--- src/rtl/uart_cmd_framer_if.sv ---
// Command-request and byte-stream handshake bundle for uart_cmd_framer.
// master = command source / serializer side, slave = the framer.
interface uart_cmd_framer_if #(
  parameter int unsigned DATA_WIDTH    = 8,
  parameter int unsigned ADDR_WIDTH    = 4,
  parameter int unsigned ALU_FUN_WIDTH = 4
);
  logic                     i_CMD_VALID;
  logic [1:0]               i_CMD_TYPE;
  logic [ADDR_WIDTH-1:0]    i_ADDR;
  logic [DATA_WIDTH-1:0]    i_DATA_A;
  logic [DATA_WIDTH-1:0]    i_DATA_B;
  logic [ALU_FUN_WIDTH-1:0] i_ALU_FUN;
  logic                     o_CMD_READY;
  logic [DATA_WIDTH-1:0]    o_BYTE;
  logic                     o_BYTE_VALID;
  logic                     i_BYTE_READY;
  logic                     o_BUSY;
  logic                     o_FRAME_DONE;
  logic [7:0]               o_FRAME_CNT;

  modport master (
    output i_CMD_VALID, i_CMD_TYPE, i_ADDR, i_DATA_A, i_DATA_B, i_ALU_FUN, i_BYTE_READY,
    input  o_CMD_READY, o_BYTE, o_BYTE_VALID, o_BUSY, o_FRAME_DONE, o_FRAME_CNT
  );

  modport slave (
    input  i_CMD_VALID, i_CMD_TYPE, i_ADDR, i_DATA_A, i_DATA_B, i_ALU_FUN, i_BYTE_READY,
    output o_CMD_READY, o_BYTE, o_BYTE_VALID, o_BUSY, o_FRAME_DONE, o_FRAME_CNT
  );
endinterface

--- src/rtl/uart_cmd_framer.sv ---
// Buffers one command and emits its 2-4 byte UART frame under valid/ready,
// followed by a programmable idle gap before the next command is taken.
module uart_cmd_framer #(
  parameter int unsigned DATA_WIDTH    = 8,
  parameter int unsigned ADDR_WIDTH    = 4,
  parameter int unsigned ALU_FUN_WIDTH = 4,
  parameter int unsigned GAP_CYCLES    = 16
) (
  input  logic             i_CLK,
  input  logic             i_RST,
  uart_cmd_framer_if.slave bus
);
  localparam int unsigned GAP_W = (GAP_CYCLES != 0) ? $clog2(GAP_CYCLES + 1) : 1;

  localparam logic [1:0] T_REG_WR  = 2'd0;
  localparam logic [1:0] T_REG_RD  = 2'd1;
  localparam logic [1:0] T_ALU_OP  = 2'd2;

  typedef enum logic [1:0] {IDLE, SEND, GAP} state_t;

  state_t                   state;
  logic [1:0]               cmd_type;
  logic [ADDR_WIDTH-1:0]    addr_q;
  logic [DATA_WIDTH-1:0]    data_a_q;
  logic [DATA_WIDTH-1:0]    data_b_q;
  logic [ALU_FUN_WIDTH-1:0] fun_q;
  logic [1:0]               idx;
  logic [1:0]               last_idx;
  logic [GAP_W-1:0]         gap_cnt;

  // Byte i of the frame for command type t; addr/fun zero-extended.
  function automatic logic [DATA_WIDTH-1:0] frame_byte(
    input logic [1:0]               t,
    input logic [1:0]               i,
    input logic [ADDR_WIDTH-1:0]    ad,
    input logic [DATA_WIDTH-1:0]    a,
    input logic [DATA_WIDTH-1:0]    b,
    input logic [ALU_FUN_WIDTH-1:0] f
  );
    logic [DATA_WIDTH-1:0] r;
    r = '0;
    case (t)
      T_REG_WR: case (i)
        2'd0:    r = DATA_WIDTH'(8'hAA);
        2'd1:    r = DATA_WIDTH'(ad);
        default: r = a;
      endcase
      T_REG_RD: r = (i == 2'd0) ? DATA_WIDTH'(8'hBB) : DATA_WIDTH'(ad);
      T_ALU_OP: case (i)
        2'd0:    r = DATA_WIDTH'(8'hCC);
        2'd1:    r = a;
        2'd2:    r = b;
        default: r = DATA_WIDTH'(f);
      endcase
      default:  r = (i == 2'd0) ? DATA_WIDTH'(8'hDD) : DATA_WIDTH'(f);
    endcase
    return r;
  endfunction

  function automatic logic [1:0] frame_last(input logic [1:0] t);
    logic [1:0] r;
    case (t)
      T_REG_WR: r = 2'd2;
      T_ALU_OP: r = 2'd3;
      default:  r = 2'd1;
    endcase
    return r;
  endfunction

  always_ff @(posedge i_CLK or posedge i_RST) begin
    if (i_RST) begin
      state            <= IDLE;
      cmd_type         <= '0;
      addr_q           <= '0;
      data_a_q         <= '0;
      data_b_q         <= '0;
      fun_q            <= '0;
      idx              <= '0;
      last_idx         <= '0;
      gap_cnt          <= '0;
      bus.o_CMD_READY  <= 1'b1;
      bus.o_BYTE       <= '0;
      bus.o_BYTE_VALID <= 1'b0;
      bus.o_BUSY       <= 1'b0;
      bus.o_FRAME_DONE <= 1'b0;
      bus.o_FRAME_CNT  <= '0;
    end else begin
      bus.o_FRAME_DONE <= 1'b0;
      case (state)
        IDLE: begin
          if (bus.i_CMD_VALID) begin
            cmd_type         <= bus.i_CMD_TYPE;
            addr_q           <= bus.i_ADDR;
            data_a_q         <= bus.i_DATA_A;
            data_b_q         <= bus.i_DATA_B;
            fun_q            <= bus.i_ALU_FUN;
            idx              <= 2'd0;
            last_idx         <= frame_last(bus.i_CMD_TYPE);
            bus.o_BYTE       <= frame_byte(bus.i_CMD_TYPE, 2'd0, bus.i_ADDR,
                                           bus.i_DATA_A, bus.i_DATA_B, bus.i_ALU_FUN);
            bus.o_BYTE_VALID <= 1'b1;
            bus.o_CMD_READY  <= 1'b0;
            bus.o_BUSY       <= 1'b1;
            state            <= SEND;
          end
        end
        SEND: begin
          if (bus.i_BYTE_READY) begin
            if (idx == last_idx) begin
              bus.o_BYTE_VALID <= 1'b0;
              bus.o_BYTE       <= '0;
              bus.o_FRAME_DONE <= 1'b1;
              bus.o_FRAME_CNT  <= bus.o_FRAME_CNT + 8'd1;
              if (GAP_CYCLES != 0) begin
                gap_cnt <= GAP_W'(GAP_CYCLES - 1);
                state   <= GAP;
              end else begin
                bus.o_CMD_READY <= 1'b1;
                bus.o_BUSY      <= 1'b0;
                state           <= IDLE;
              end
            end else begin
              idx        <= idx + 2'd1;
              bus.o_BYTE <= frame_byte(cmd_type, idx + 2'd1, addr_q, data_a_q, data_b_q, fun_q);
            end
          end
        end
        GAP: begin
          // Counter runs GAP_CYCLES-1 down to 0, one state cycle per count.
          if (gap_cnt == '0) begin
            bus.o_CMD_READY <= 1'b1;
            bus.o_BUSY      <= 1'b0;
            state           <= IDLE;
          end else begin
            gap_cnt <= gap_cnt - GAP_W'(1);
          end
        end
        default: state <= IDLE;
      endcase
    end
  end
endmodule

--- src/flat_wrapper.sv ---
// flat-port wrapper written by rule: the top's interface ports become plain ports
module uart_cmd_framer_flat 
#(
  parameter int unsigned DATA_WIDTH    = 8,
  parameter int unsigned ADDR_WIDTH    = 4,
  parameter int unsigned ALU_FUN_WIDTH = 4,
  parameter int unsigned GAP_CYCLES    = 16
)
  (i_CLK, i_RST, bus_i_CMD_VALID, bus_i_CMD_TYPE, bus_i_ADDR, bus_i_DATA_A, bus_i_DATA_B, bus_i_ALU_FUN, bus_i_BYTE_READY, bus_o_CMD_READY, bus_o_BYTE, bus_o_BYTE_VALID, bus_o_BUSY, bus_o_FRAME_DONE, bus_o_FRAME_CNT);
  uart_cmd_framer_if #(.DATA_WIDTH(DATA_WIDTH), .ADDR_WIDTH(ADDR_WIDTH), .ALU_FUN_WIDTH(ALU_FUN_WIDTH)) bus_i ();
  input  logic i_CLK;
  input  logic i_RST;
  input wire logic [$bits(bus_i.i_CMD_VALID)-1:0] bus_i_CMD_VALID;
  input wire logic [$bits(bus_i.i_CMD_TYPE)-1:0] bus_i_CMD_TYPE;
  input wire logic [$bits(bus_i.i_ADDR)-1:0] bus_i_ADDR;
  input wire logic [$bits(bus_i.i_DATA_A)-1:0] bus_i_DATA_A;
  input wire logic [$bits(bus_i.i_DATA_B)-1:0] bus_i_DATA_B;
  input wire logic [$bits(bus_i.i_ALU_FUN)-1:0] bus_i_ALU_FUN;
  input wire logic [$bits(bus_i.i_BYTE_READY)-1:0] bus_i_BYTE_READY;
  output wire logic [$bits(bus_i.o_CMD_READY)-1:0] bus_o_CMD_READY;
  output wire logic [$bits(bus_i.o_BYTE)-1:0] bus_o_BYTE;
  output wire logic [$bits(bus_i.o_BYTE_VALID)-1:0] bus_o_BYTE_VALID;
  output wire logic [$bits(bus_i.o_BUSY)-1:0] bus_o_BUSY;
  output wire logic [$bits(bus_i.o_FRAME_DONE)-1:0] bus_o_FRAME_DONE;
  output wire logic [$bits(bus_i.o_FRAME_CNT)-1:0] bus_o_FRAME_CNT;
  assign bus_i.i_CMD_VALID = bus_i_CMD_VALID;
  assign bus_i.i_CMD_TYPE = bus_i_CMD_TYPE;
  assign bus_i.i_ADDR = bus_i_ADDR;
  assign bus_i.i_DATA_A = bus_i_DATA_A;
  assign bus_i.i_DATA_B = bus_i_DATA_B;
  assign bus_i.i_ALU_FUN = bus_i_ALU_FUN;
  assign bus_i.i_BYTE_READY = bus_i_BYTE_READY;
  assign bus_o_CMD_READY = bus_i.o_CMD_READY;
  assign bus_o_BYTE = bus_i.o_BYTE;
  assign bus_o_BYTE_VALID = bus_i.o_BYTE_VALID;
  assign bus_o_BUSY = bus_i.o_BUSY;
  assign bus_o_FRAME_DONE = bus_i.o_FRAME_DONE;
  assign bus_o_FRAME_CNT = bus_i.o_FRAME_CNT;
  uart_cmd_framer #(.DATA_WIDTH(DATA_WIDTH), .ADDR_WIDTH(ADDR_WIDTH), .ALU_FUN_WIDTH(ALU_FUN_WIDTH), .GAP_CYCLES(GAP_CYCLES)) u_core (.i_CLK(i_CLK), .i_RST(i_RST), .bus(bus_i));
endmodule
--- config.mk ---
export PLATFORM = ihp-sg13g2
export DESIGN_NAME = uart_cmd_framer_flat
export DESIGN_NICKNAME = d
export VERILOG_FILES = /design/src/rtl/uart_cmd_framer_if.sv /design/src/rtl/uart_cmd_framer.sv /design/src/flat_wrapper.sv
export SDC_FILE = /design/constraint.sdc
export NUM_CORES = 1
export LEC_CHECK = 0
export ABC_AREA = 1
export BUFFER_PORTS_ARGS = -buffer_cell sg13g2_buf_2
export CAP_MARGIN = 20
export CORE_ASPECT_RATIO = 0.75
export CORE_MARGIN = 20
export CORE_UTILIZATION = 45
export CTS_CLUSTER_SIZE = 6
export DETAILED_ROUTE_END_ITERATION = 8
export GPL_ROUTABILITY_DRIVEN = 0
export PLACE_DENSITY = 0.77
export REMOVE_ABC_BUFFERS = 1
export SKIP_LAST_GASP = 1
export SLEW_MARGIN = 10
export SYNTH_ARGS = -nofsm -noshare
export SYNTH_HDL_FRONTEND = slang
export SYNTH_SLANG_ARGS = --single-unit
--- constraint.sdc ---
create_clock -name i_CLK -period 1.55 [get_ports i_CLK]
set_input_delay 0.0775 -clock i_CLK [delete_from_list [all_inputs] [get_ports i_CLK]]
set_output_delay 0.0775 -clock i_CLK [all_outputs]
set_load 0.02 [all_outputs]
# Yosys cells after proc, flatten, opt, wreduce, memory -nomap -nowiden
# Index checks and enable logic that the tools add are counted.
# totals
register_bits	57
# op_classes
add_sub_neg	3
n_eq_ne	15
n_mux	36
reduce_logical	16
# op_table
operator	n
$pmux W8 S3	2
$mux W8	5
$pmux W8 S2	2
$pmux W7 S3	1
$reduce_and A4 Y1	4
$mux W5	3
$mux W2	7
$pmux W5 S2	1
$mux W1	9
$reduce_and A3 Y1	3
$add A8 B1 Y8 const B	1
$eq A2 B1 Y1 const B	4
$eq A2 B2 Y1 const B	4
$logic_not A2 Y1	4
$ne A2 B2 Y1 const B	4
$pmux W2 S2	2
$pmux W1 S2	3
$pmux W2 S3	1
$reduce_bool A2 Y1	3
$logic_not A5 Y1	1
$sub A5 B1 Y5 const B	1
$ne A2 B1 Y1 const B	2
$add A2 B1 Y2 const B	1
$eq A2 B2 Y1	1
$reduce_and A2 Y1	1

# Depth between registers and ports, before layout
# Gate-level depths: netlist of run 1.
# depth
ltp_word	7
ltp_mapped	10
mapped_depth_nobuf	9

# Worst setup path after synthesis of run 1
# OpenSTA, ideal clock, no wires.
# synth_path
path_type	reg-to-reg
start	register u_core.idx[0]
end	register, netlist name u_core.bus.o_FRAME_CNT[3]
arrival_ps	825
required_ps	1430
slack_ps	605
stages_incl_launch_ff	10
period_less_slack_ps	945
path_cell_list	dfrbpq_1 -> buf_16 -> xnor2_1 -> nand2_2 -> nor2_2 -> nand2_2 -> nor2_2 -> nand2_1 -> nand2_1 -> nand2_1
# synth_via
elab_chain_len	2
# synth_lines
item	line_no	rtl
from (decl)	uart_cmd_framer.sv:27	logic [1:0] idx;
from (signal assigned)	uart_cmd_framer.sv:123	idx <= idx + 2'd1;
$eq A2 B2 Y1	uart_cmd_framer.sv:109	if (idx == last_idx) begin
$reduce_and A3 Y1 (no line)	n/a	
# No other way between the ends.
# A chain may end at the register's enable or synchronous reset.

# Worst setup path in the final report of run 1
# layout_path
start	register u_core.idx[0]
end	register, netlist name u_core.bus.o_BYTE[0]
# layout_via
elab_chain_len	7
# layout_lines
item	line_no	rtl
$add A2 B1 Y2	uart_cmd_framer.sv:124	bus.o_BYTE <= frame_byte(cmd_type, idx + 2'd1, addr_q, data_a_q, data_b_q, fun_q);
$eq A2 B2 Y1 (tied with other cells)	uart_cmd_framer.sv:49	T_ALU_OP: case (i)
$pmux W8 S3 (tied with other cells)	uart_cmd_framer.sv:49	
$pmux W8 S3	uart_cmd_framer.sv:42	case (t)
$mux W8 *	uart_cmd_framer.sv:109	
$mux W8 *	uart_cmd_framer.sv:108	if (bus.i_BYTE_READY) begin
$pmux W8 S2 *	uart_cmd_framer.sv:89	case (state)
# Mark *: on every way between the ends. The rest lies on a longest branch, timed or not. The select of a mux whose other input is x is not followed.

==> impl_results.md, run 1 <==
- Worst slew margin: 0.9113
- Synthesized area: 5138 µm²
- Postcts setup bufs: 0
- PwrDens: 984.8 nW/µm²
- Vias per inst: 5.600
- Max-fanout violation count: 1
- FP Rows: 23
- Arr. time, crit path: 1.47 ns
- Final Power: 0.006383 W
- Top routing layer in use: Metal5
- Status: complete, but fails checks
- WL per Instance: 22.99 µm
- TritonCTS clock tree: done
- Crit-path slowest cell: dfrbpq_1
- Final worst path period share: 0.8144
- Most common cell on crit path: nand2_1
- Hold WC Path Type: in -> async
- Crit Path Max Fanout: 8
- Post-synthesis sequential area ratio: 0.5434
- Metal2 wire length: 4794 µm
- Clk root buf: buf_4
- Full die area: 21660 µm²
- Placed instance count: 376
- Synth top area cells: dfrbpq_1 54%, nand2_1 7.5%, nor2_1 6.1%, mux2_1 6.0%, a21oi_1 4.2%
- Slew Limit Fails: 0
- Slowest stage delay, CP: 0.20 ns
- FF-to-FF End: u_core.bus.o_BYTE[0]
- Synth Warn #: 1
- Hpwl dp: 7573 µm
- Final Critical Period: 1.262 ns
- Setup violators final: 0
- Vias in the first global route: 2578
- Chip width: 163.4 µm
- Clk_skew: 0.004598 ns
- Cells after Synth: 314
- IO Port Bufs: 49
- Clock Latency Late Sink: 0.33 ns
- Total CTS buffers: 17
- Via count: 2391
- Worst-path clk slew: 0.03 ns
- Final Cell Area: 6481 µm²
- Total grt overflow: 0
- Distinct cells, synth: 24
- Commonest non-fill, non-tap cells in the layout: 57 x dfrbpq_1, 53 x nand2_1, 52 x buf_2
- Final core utilization: 0.6067
- Antenna violations before repair: 0
- Failing checks: fanout limit
- DR WL Metal3: 4787 µm
- Worst setup SP type: register
- CP Capture Type: register
- Max Fclk: 792.2 MHz
- Gates resized, CTS repair: 0
- Nets@finish: 452
- Initial Util: 0.4810
- Clock buffer depth: 2
- Worst R2R Setup Slack: 0.29 ns
- Layout Cells excl Fill: 427
- Reg2reg start: u_core.idx[0]
- First drt pass iteration count: 5
- Crit-path cells: buf_1 -> inv_2 -> nor2_1 -> nand3_1 -> nand2_1 -> nor2_1 -> nand2_1 -> nand2_1 -> a21oi_1
- Tap cell count: 0
- Post-DP Area: 5610 µm²
- LEAKAGE: 307.4 nW
- Synth Area per Inst: 16.36 µm²
- Max-cap violations: 0
- Metal4 WL: 229 µm
- Die Y: 132.5 µm
- Ratio of cells with drive above 1 in the final layout: 0.1967
- R2R depth: 9
- Top Ports: 50
- Yosys top cell area share: 0.5434
- Core region area: 10680 µm²
- Clock sink count: 57
- 1st-iter DRT viols: 81
- Syn-to-layout area delta: 26.13%
- Inserted Diodes: 0
- Final Hold Violating Endpoints: 0
- Largest net degree at the start of global routing: 17
- First-pass GRT wire length: 15520 µm
- RSZ-0062 raised after global routing: no
- Post-CTS Hold Buffers: 27
- Tightest Pin Transition: 0.2224 ns
- Maximum vdd drop: 23.02 mV
- Routed WL: 9815 µm
- DRC: 0
- Commonest non-fill, non-tap cell in the layout: dfrbpq_1
- Global Route Usage Sum: 0.06351
- Worst EP required: 1.76 ns
- Count of state elements after synthesis: 57
- Setup CP Type: reg -> reg
- Setup TNS: 0 ns
- Htree depth: 4
- Top cell type by total area after synthesis: dfrbpq_1
- Post-route ant nets: 0
-- sequential cells by signal, summed over array words and instances, names as in the netlist --
signal                   flops
u_core.last_idx              2
u_core.cmd_type              2
u_core.bus.o_BYTE            8
u_core.data_a_q              8
u_core.state                 2
u_core.bus.o_BUSY            1
u_core.addr_q                4
u_core.bus.o_FRAME_CNT       8
u_core.gap_cnt               5
u_core.fun_q                 4
u_core.bus.o_CMD_READY       1
u_core.idx                   2
u_core.bus.o_BYTE_VALID      1
u_core.bus.o_FRAME_DONE      1
u_core.data_b_q              8
-- cell families after synthesis --
logic type      count (synthesis)  share of synthesized area
simple gates                  140                     0.2196
xor+xnor                        8                    0.02260
flops                          57                     0.5434
buf+inv                        43                    0.06709
compound gates                 49                    0.08720
mux                            17                    0.06003
-- per-layer routing --
| metal | up-vias | track usage |
|---|---|---|
| Metal4 | 2 | 0.001469 |
| Metal3 | 36 | 0.1130 |
| Metal1 | 1277 | - |
| Metal2 | 1076 | 0.1427 |
| Metal5 | - | 0 |
-- synthesized netlist by cell type (all sizes together) --
master  count
nor2b       2
a22oi       2
dfrbpq     57
nor2       47
nor3        9
nand2b      5
nand3b      1
nand2      57
mux2       17
xnor2       7
inv        36
o21ai      23
nand3      18
xor2        1
and2        1
buf         7
a21oi      24
-- through the flow --
stage,setup WS [ns],hold slack [ns]
CTS,0.3204,0.05113
detailed placement,0.3377,0.2604
finish,0.2877,0.05775
floorplan,0.1475,0.1590
global placement,0.3559,0.2533
global route,0.1838,0.05386
-- critical path, delay by kind of cell, from the launching register on --
kind	cells	cell delay (ns)
DFF	1	0.20
buffers and inverters	2	0.32
and+or+nand+nor	6	0.53
AOI/OAI and AO/OA	1	0.08
-- final cells by class --
class / count / area, µm²
Clock buffer: 17 / 391.9
Clock inverter: 7 / 38.10
Fill cell: 568 / 4202
Inverter: 36 / 199.6
Multi-Input combinational cell: 214 / 2001
Sequential cell: 57 / 2792
Timing Repair Buffer: 96 / 1058
-- worst max-delay path by stage --
stage	start	to	slack, ns	cells after the start
floorplan	u_core.state[0]	u_core.cmd_type[1]	0.15	5
finish	u_core.idx[0]	u_core.bus.o_BYTE[0]	0.29	9
global route	u_core.idx[0]	u_core.bus.o_BYTE[5]	0.18	7
detailed placement	u_core.idx[0]	u_core.bus.o_BYTE[0]	0.34	9
CTS	u_core.idx[0]	u_core.bus.o_BYTE[0]	0.32	9
global placement	u_core.idx[0]	u_core.bus.o_BYTE[5]	0.36	7
-- power by group --
group          internal, W  switching (W)  total (W)
sequential         0.00291       0.000270    0.00318
clock             0.000789       0.000433    0.00122
combinational     0.000797        0.00119    0.00198
(Power assumes the default switching activity.)
==> inputs of run 2 (changes only) <==
ABC_AREA = 0   (was 1)
clock period = 1.2 ns   (was 1.55 ns; I/O delays follow)
==> run 2 against run 1 <==
  * The run still ends with fanout limit unresolved
  * Clock skew rose by 0.0022 ns
  * Highest routed layer unchanged
  * Critical endpoint is now u_core.gap_cnt[3]
  * Routed wire length shrank 1.0%
  * Critical path depth shrank 3
  * Largest cell class unchanged
==> impl_results.md, run 2 <==
- CP top delay family: compound AO/OA/AOI/OAI gates (was simple AND/OR/NAND/NOR gates)
- Setup CP Type: reg -> reg (unchanged)
- Crit-path cells: xnor2_1 -> nand4_1 -> buf_2 -> o21ai_1 -> a21oi_1 -> a21oi_1 (was buf_1 -> inv_2 -> nor2_1 -> nand3_1 -> nand2_1 -> nor2_1 -> nand2_1 -> nand2_1 -> a21oi_1)
- Ratio of cells with drive above 1 in the final layout: 0.1932 (was 0.1967)
- Top cell type by total area after synthesis: dfrbpq_1 (unchanged)
- R2R depth: 6 (was 9)
- TritonCTS clock tree: done (unchanged)
- Htree depth: 4 (unchanged)
- Worst Path Buf+Inv: 1 (was 2)
- Most frequent cell after synthesis: dfrbpq_1 (unchanged)
- Slowest stage delay, CP: 0.24 ns (was 0.20 ns)
- Distinct cells, synth: 24 (unchanged)
- Pre-CTS setup slack: 0.05837 ns (was 0.3377 ns)
- Fill cells: 534 (was 568)
- Cells after Synth: 281 (was 314)
- Reg2reg start: u_core.idx[0] (unchanged)
- Commonest non-fill, non-tap cells in the layout: 58 x buf_2, 57 x dfrbpq_1, 31 x buf_1 (was 57 x dfrbpq_1, 53 x nand2_1, 52 x buf_2)
- Largest net degree at the start of global routing: 17 (unchanged)
- Synthesized area: 5066 µm² (was 5138 µm²)
- CP Capture Type: register (unchanged)
- Worst EP required: 1.41 ns (was 1.76 ns)
- First-pass GRT wire length: 15370 µm (was 15520 µm)
- Worst path depth: 6 (was 9)
- Hold_ws: 0.07757 ns (was 0.05775 ns)
- Synth Area per Inst: 18.03 µm² (was 16.36 µm²)
- Final Hold Violating Endpoints: 0 (unchanged)
- 1st-iter DRT viols: 138 (was 81)
- Top Ports: 50 (unchanged)
- Worst R2R Setup Slack: 0.08 ns (was 0.29 ns)
- Clk root buf: buf_4 (unchanged)
- Status: complete, but fails checks (unchanged)
- Seq. cell area: 2792 µm² (unchanged)
- Crit-path slowest cell: dfrbpq_1 (unchanged)
- Ys flop type: dfrbpq_1 (unchanged)
- Hold WC Path Type: in -> async (unchanged)
- IO Port Bufs: 49 (unchanged)
- First drt pass iteration count: 4 (was 5)
- Hpwl dp: 7346 µm (was 7573 µm)
- Crit Path Max Fanout: 5 (was 8)
- Tightest Pin Transition: 0.2339 ns (was 0.2224 ns)
- Post-synthesis sequential area ratio: 0.5513 (was 0.5434)
- Global Route Usage Sum: 0.06322 (was 0.06351)
- Count of state elements after synthesis: 57 (unchanged)
- PwrDens: 1211 nW/µm² (was 984.8 nW/µm²)
- RSZ-0062 raised after global routing: yes (was no)
- Post-route ant nets: 0 (unchanged)
- Slew Limit Fails: 0 (unchanged)
- Clock buffer depth: 2 (unchanged)
- Setup TNS: 0 ns (unchanged)
- Layout Cells excl Fill: 409 (was 427)
- Area occupied by multi-input gates: 2070 µm² (was 2001 µm²)
- Die Y: 131.9 µm (was 132.5 µm)
- Via count: 2406 (was 2391)
- FF-to-FF End: u_core.gap_cnt[3] (was u_core.bus.o_BYTE[0])
- Final worst path period share: 0.9351 (was 0.8144)
- Final WS setup: 0.07788 ns (was 0.2877 ns)
- WL per Instance: 23.75 µm (was 22.99 µm)
- Max Fclk: 891.2 MHz (was 792.2 MHz)
- Synth Warn #: 1 (unchanged)
- Maximum vdd drop: 20.39 mV (was 23.02 mV)
- Chip width: 162.5 µm (was 163.4 µm)
- LEAKAGE: 298.6 nW (was 307.4 nW)
- FP Rows: 23 (unchanged)
- Initial Util: 0.4779 (was 0.4810)
- Synth cell count leaders: 57 x dfrbpq_1, 30 x o21ai_1, 27 x mux2_1 (was 57 x dfrbpq_1, 53 x nand2_1, 43 x nor2_1)
- Worst-path clk slew: 0.03 ns (about the same)
- Commonest non-fill, non-tap cell in the layout: buf_2 (was dfrbpq_1)
- Max-cap violations: 0 (unchanged)
- Clock Latency Late Sink: 0.34 ns (was 0.33 ns)
- Total CTS buffers: 17 (unchanged)
- Worst slew margin: 0.9067 (was 0.9113)
- Core region area: 10600 µm² (was 10680 µm²)
- Clk_skew: 0.006805 ns (was 0.004598 ns)
- Setup violators final: 0 (unchanged)
- Routed WL: 9714 µm (was 9815 µm)
- Inserted Diodes: 0 (unchanged)
- Total grt overflow: 0 (unchanged)
- Max-fanout violation count: 1 (unchanged)
- Syn-to-layout area delta: 31.02% (was 26.13%)
- Failing checks: fanout limit (unchanged)
- DRC: 0 (unchanged)
- Synth top area cells: dfrbpq_1 55%, mux2_1 9.7%, o21ai_1 5.4%, a21oi_1 3.6%, xnor2_1 3.2% (was dfrbpq_1 54%, nand2_1 7.5%, nor2_1 6.1%, mux2_1 6.0%, a21oi_1 4.2%)
- Arr. time, crit path: 1.33 ns (was 1.47 ns)
- Nets@finish: 434 (was 452)
- Placed instance count: 356 (was 376)
- Vias per inst: 5.883 (was 5.600)
- Full die area: 21430 µm² (was 21660 µm²)
- Antenna violations before repair: 0 (unchanged)
- Most common cell on crit path: a21oi_1 (was nand2_1)
- Yosys top cell area share: 0.5513 (was 0.5434)
- Final Critical Period: 1.122 ns (was 1.262 ns)
- Worst setup SP type: register (unchanged)
- Vias in the first global route: 2527 (was 2578)
- Tap cell count: 0 (unchanged)
- Clock sink count: 57 (unchanged)
[run 2: cell types whose count changed after synthesis, moves of 6 or more]
cell	before	now
nand2_1	53	19
inv_1	34	18
buf_1	3	14
a22oi_1	2	12
nand3_1	18	12
nor2b_1	2	13
o21ai_1	23	30
nor2_1	43	8
mux2_1	17	27
[run 2: how the worst max path moves through the flow]
stage | start | slack, ns | end
finish | u_core.idx[0] | 0.08 | u_core.gap_cnt[3]
global route | u_core.idx[0] | -0.003 | u_core.gap_cnt[1]
CTS | u_core.idx[1] | 0.04 | u_core.bus.o_BYTE[3]
detailed placement | u_core.idx[0] | 0.06 | u_core.gap_cnt[3]
global placement | u_core.state[1] | 0.1 | u_core.fun_q[1]
floorplan | u_core.state[0] | -1.19 | u_core.bus.o_BYTE[5]
[run 2: metrics by stage]
step	area [µm²]	total power (W)	util
2_1_floorplan	4964	0.005616	-
3_3_place_gp	5734	0.006308	0.5409
3_5_place_dp	5741	0.006369	0.5416
4_1_cts	6612	0.008028	0.6238
5_1_grt	6637	0.008452	0.6262
6_report	6637	0.008041	0.6262
[run 2: timing repair]
action	CTS	global route
gates resized for setup	0	5
setup endpoints to repair	0	7
setup buffers	0	2
endpoints found under the hold margin	35	0
hold buffers	27	0
[run 2: worst reg2reg max path, stage by stage (launching register included)]
cell and delay, ns:
dfrbpq_1 0.24, xnor2_1 0.15, nand4_1 0.18, buf_2 0.13, o21ai_1 0.10, a21oi_1 0.11, a21oi_1 0.08
[run 2: cell type report]
| cell class | instances | share of cell area |
|---|---|---|
| Clock inverter | 7 | 0.005741 |
| Timing Repair Buffer | 118 | 0.1867 |
| Clock buffer | 17 | 0.05905 |
| Inverter | 19 | 0.01586 |
| Multi-Input combinational cell | 191 | 0.3119 |
| Sequential cell | 57 | 0.4207 |
[run 2: where the power goes]
| group | total [W] | internal [W] | switching (W) |
|---|---|---|---|
| registers | 0.00404 | 0.00365 | 0.000388 |
| clock network | 0.00159 | 0.00102 | 0.000573 |
| logic | 0.00241 | 0.00118 | 0.00123 |
[run 2: cell families after synthesis]
logic type	Yosys count	synth area share
compound gates	70	0.1364
mux	27	0.09671
buf+inv	33	0.04083
xor+xnor	12	0.03439
simple gates	82	0.1404
flops	57	0.5513
[run 2: layer usage]
layer   track usage  routed length [µm]  vias up
Metal5            0                  29        -
Metal4            0                 195        3
Metal3       0.1087                4673       50
Metal2       0.1485                4814     1081
Metal1            -                   -     1272
==> inputs of run 3 (changes only) <==
REMOVE_ABC_BUFFERS = default   (was 1)
==> run 3 against run 2 <==
  * Maximum frequency is 0.30% higher
  * Largest power group unchanged
  * Critical endpoint is now u_core.bus.o_BYTE[5]
  * Flip-flop and latch count stayed put
  * First-iteration DRC count is 18% lower
  * The flow still finishes with violations (fanout limit)
  * Via count is 0.96% lower
==> impl_results.md, run 3 (synthesis results as in run 2) <==
- Status: complete, but fails checks (unchanged)
- Failing checks: fanout limit (unchanged)
- Final core utilization: 0.6274 (was 0.6262)
- Arr. time, crit path: 1.32 ns (was 1.33 ns)
- Largest net degree at the start of global routing: 17 (unchanged)
- Metal2 wire length: 4750 µm (was 4814 µm)
- Core region area: 10600 µm² (unchanged)
- Vias per inst: 5.826 (was 5.883)
- Seq. cell area: 2792 µm² (unchanged)
- Worst EP required: 1.40 ns (was 1.41 ns)
- Clock sink count: 57 (unchanged)
- Hold_ws: 0.1312 ns (was 0.07757 ns)
- Inserted Diodes: 0 (unchanged)
- Tightest Pin Transition: 0.2332 ns (was 0.2339 ns)
- Total grt overflow: 0 (unchanged)
- Vias in the first global route: 2547 (was 2527)
- Syn-to-layout area delta: 31.27% (was 31.02%)
- Worst setup SP type: register (unchanged)
- Max-fanout violation count: 1 (unchanged)
- Clock Latency Late Sink: 0.33 ns (was 0.34 ns)
- WHS Endpoint: u_core.addr_q[2]
- Chip width: 162.5 µm (unchanged)
- Final worst path period share: 0.9324 (was 0.9351)
- Layout Cells excl Fill: 409 (unchanged)
- CP Capture Type: register (unchanged)
- DR WL Metal3: 4980 µm (was 4673 µm)
- Cell depth of the worst min-delay path: 5
- Maximum vdd drop: 14.79 mV (was 20.39 mV)
- First-pass GRT wire length: 15670 µm (was 15370 µm)
- Full die area: 21430 µm² (unchanged)
- Total CTS buffers: 17 (unchanged)
- Clock buffer depth: 2 (unchanged)
- Hold WC Path Type: in -> reg (was in -> async)
- Pre-CTS setup slack: 0.03913 ns (was 0.05837 ns)
- Hpwl dp: 7612 µm (was 7346 µm)
- Die Y: 131.9 µm (unchanged)
- PwrDens: 1214 nW/µm² (was 1211 nW/µm²)
- LEAKAGE: 297.0 nW (was 298.6 nW)
- Nets@finish: 434 (unchanged)
- Final WS setup: 0.08118 ns (was 0.07788 ns)
- Via count: 2383 (was 2406)
- RSZ-0062 raised after global routing: no (was yes)
- Crit Path Max Fanout: 8 (was 5)
- Htree depth: 4 (unchanged)
- FF-to-FF End: u_core.bus.o_BYTE[5] (was u_core.gap_cnt[3])
- Final Critical Period: 1.119 ns (was 1.122 ns)
- Initial Util: 0.4779 (unchanged)
- Ratio of cells with drive above 1 in the final layout: 0.2054 (was 0.1932)
- Global Route Usage Sum: 0.06475 (was 0.06322)
- Clk_skew: 0.003602 ns (was 0.006805 ns)
- Setup violators final: 0 (unchanged)
- Metal4 WL: 203 µm (was 195 µm)
- Worst R2R Setup Slack: 0.08 ns (about the same)
- Commonest non-fill, non-tap cells in the layout: 62 x buf_2, 57 x dfrbpq_1, 30 x o21ai_1 (was 58 x buf_2, 57 x dfrbpq_1, 31 x buf_1)
- Clk root buf: buf_4 (unchanged)
- Slew Limit Fails: 0 (unchanged)
- Routed WL: 9938 µm (was 9714 µm)
- TritonCTS clock tree: done (unchanged)
- DRC: 0 (unchanged)
- Hold Path Origin: bus_i_CMD_VALID
- FP Rows: 23 (unchanged)
- Tap cell count: 0 (unchanged)
- Max-cap violations: 0 (unchanged)
- IO Port Bufs: 49 (unchanged)
- Worst slew margin: 0.9070 (was 0.9067)
- Syn Nets: 311
- Setup CP Type: reg -> reg (unchanged)
- R2R depth: 6 (unchanged)
- Top routing layer in use: Metal5 (unchanged)
- Setup TNS: 0 ns (unchanged)
- Placed instance count: 356 (unchanged)
- First drt pass iteration count: 4 (unchanged)
- Max Fclk: 893.8 MHz (was 891.2 MHz)
- Fill cells: 531 (was 534)
- Post-route ant nets: 0 (unchanged)
- Reg2reg start: u_core.idx[0] (unchanged)
- Commonest non-fill, non-tap cell in the layout: buf_2 (unchanged)
- Antenna violations before repair: 0 (unchanged)
- WL per Instance: 24.30 µm (was 23.75 µm)
- Final Hold Violating Endpoints: 0 (unchanged)
- Area occupied by multi-input gates: 2074 µm² (was 2070 µm²)
- 1st-iter DRT viols: 113 (was 138)
- Worst-path clk slew: 0.03 ns (about the same)
- Top Ports: 50 (unchanged)
[run 3: metrics by stage]
stage               instance area [µm²]  power (W)
finish                             6650   0.008074
CTS                                6608   0.008085
floorplan                          5068   0.005601
global placement                   5737   0.006347
global route                       6650   0.008498
detailed placement                 5737   0.006431
[run 3: worst max-delay path, stage by stage, from the launching register on]
cell and delay [ns]:
dfrbpq_1 0.23, buf_1 0.18, nor2b_1 0.25, nand2_1 0.11, a21oi_1 0.09, nor2_1 0.05, o21ai_1 0.09
[run 3: worst max-delay path by stage]
| stage | end | from |
|---|---|---|
| after floorplan | u_core.bus.o_FRAME_CNT[4] | u_core.state[0] |
| after global placement | u_core.bus.o_BYTE[5] | u_core.idx[0] |
| after detailed placement | u_core.bus.o_FRAME_CNT[4] | u_core.idx[0] |
| after CTS | u_core.bus.o_FRAME_CNT[4] | u_core.idx[0] |
| after global routing | u_core.data_a_q[2] | u_core.state[0] |
| final | u_core.bus.o_BYTE[5] | u_core.idx[0] |
[run 3: cell type report]
| class | count | share of cell area |
|---|---|---|
| repair buffers | 118 | 0.1874 |
| flip-flops and latches | 57 | 0.4199 |
| multi-input cells | 191 | 0.3119 |
| clock inverters | 7 | 0.005730 |
| clock buffers | 17 | 0.05894 |
| inverters | 19 | 0.01610 |
[run 3: repair_timing]
| item | 4_1_cts | 5_1_grt |
|---|---|---|
| hold endpoints to repair | 36 | 1 |
| resized for setup | 0 | 4 |
| setup endpoints to repair | 0 | 11 |
| setup buffers | 0 | 1 |
| hold buffers | 27 | 1 |
[run 3: metal layers]
metal   global-route usage  vias to the layer above
Metal5                   0                        -
Metal1                   -                     1276
Metal3              0.1162                       48
Metal4            0.001700                        2
Metal2              0.1440                     1057
[run 3: where the power goes]
| group | total, W | switching (W) | internal (W) |
|---|---|---|---|
| sequential | 0.00404 | 0.000388 | 0.00365 |
| combinational | 0.00246 | 0.00126 | 0.00119 |
| clock | 0.00158 | 0.000560 | 0.00102 |
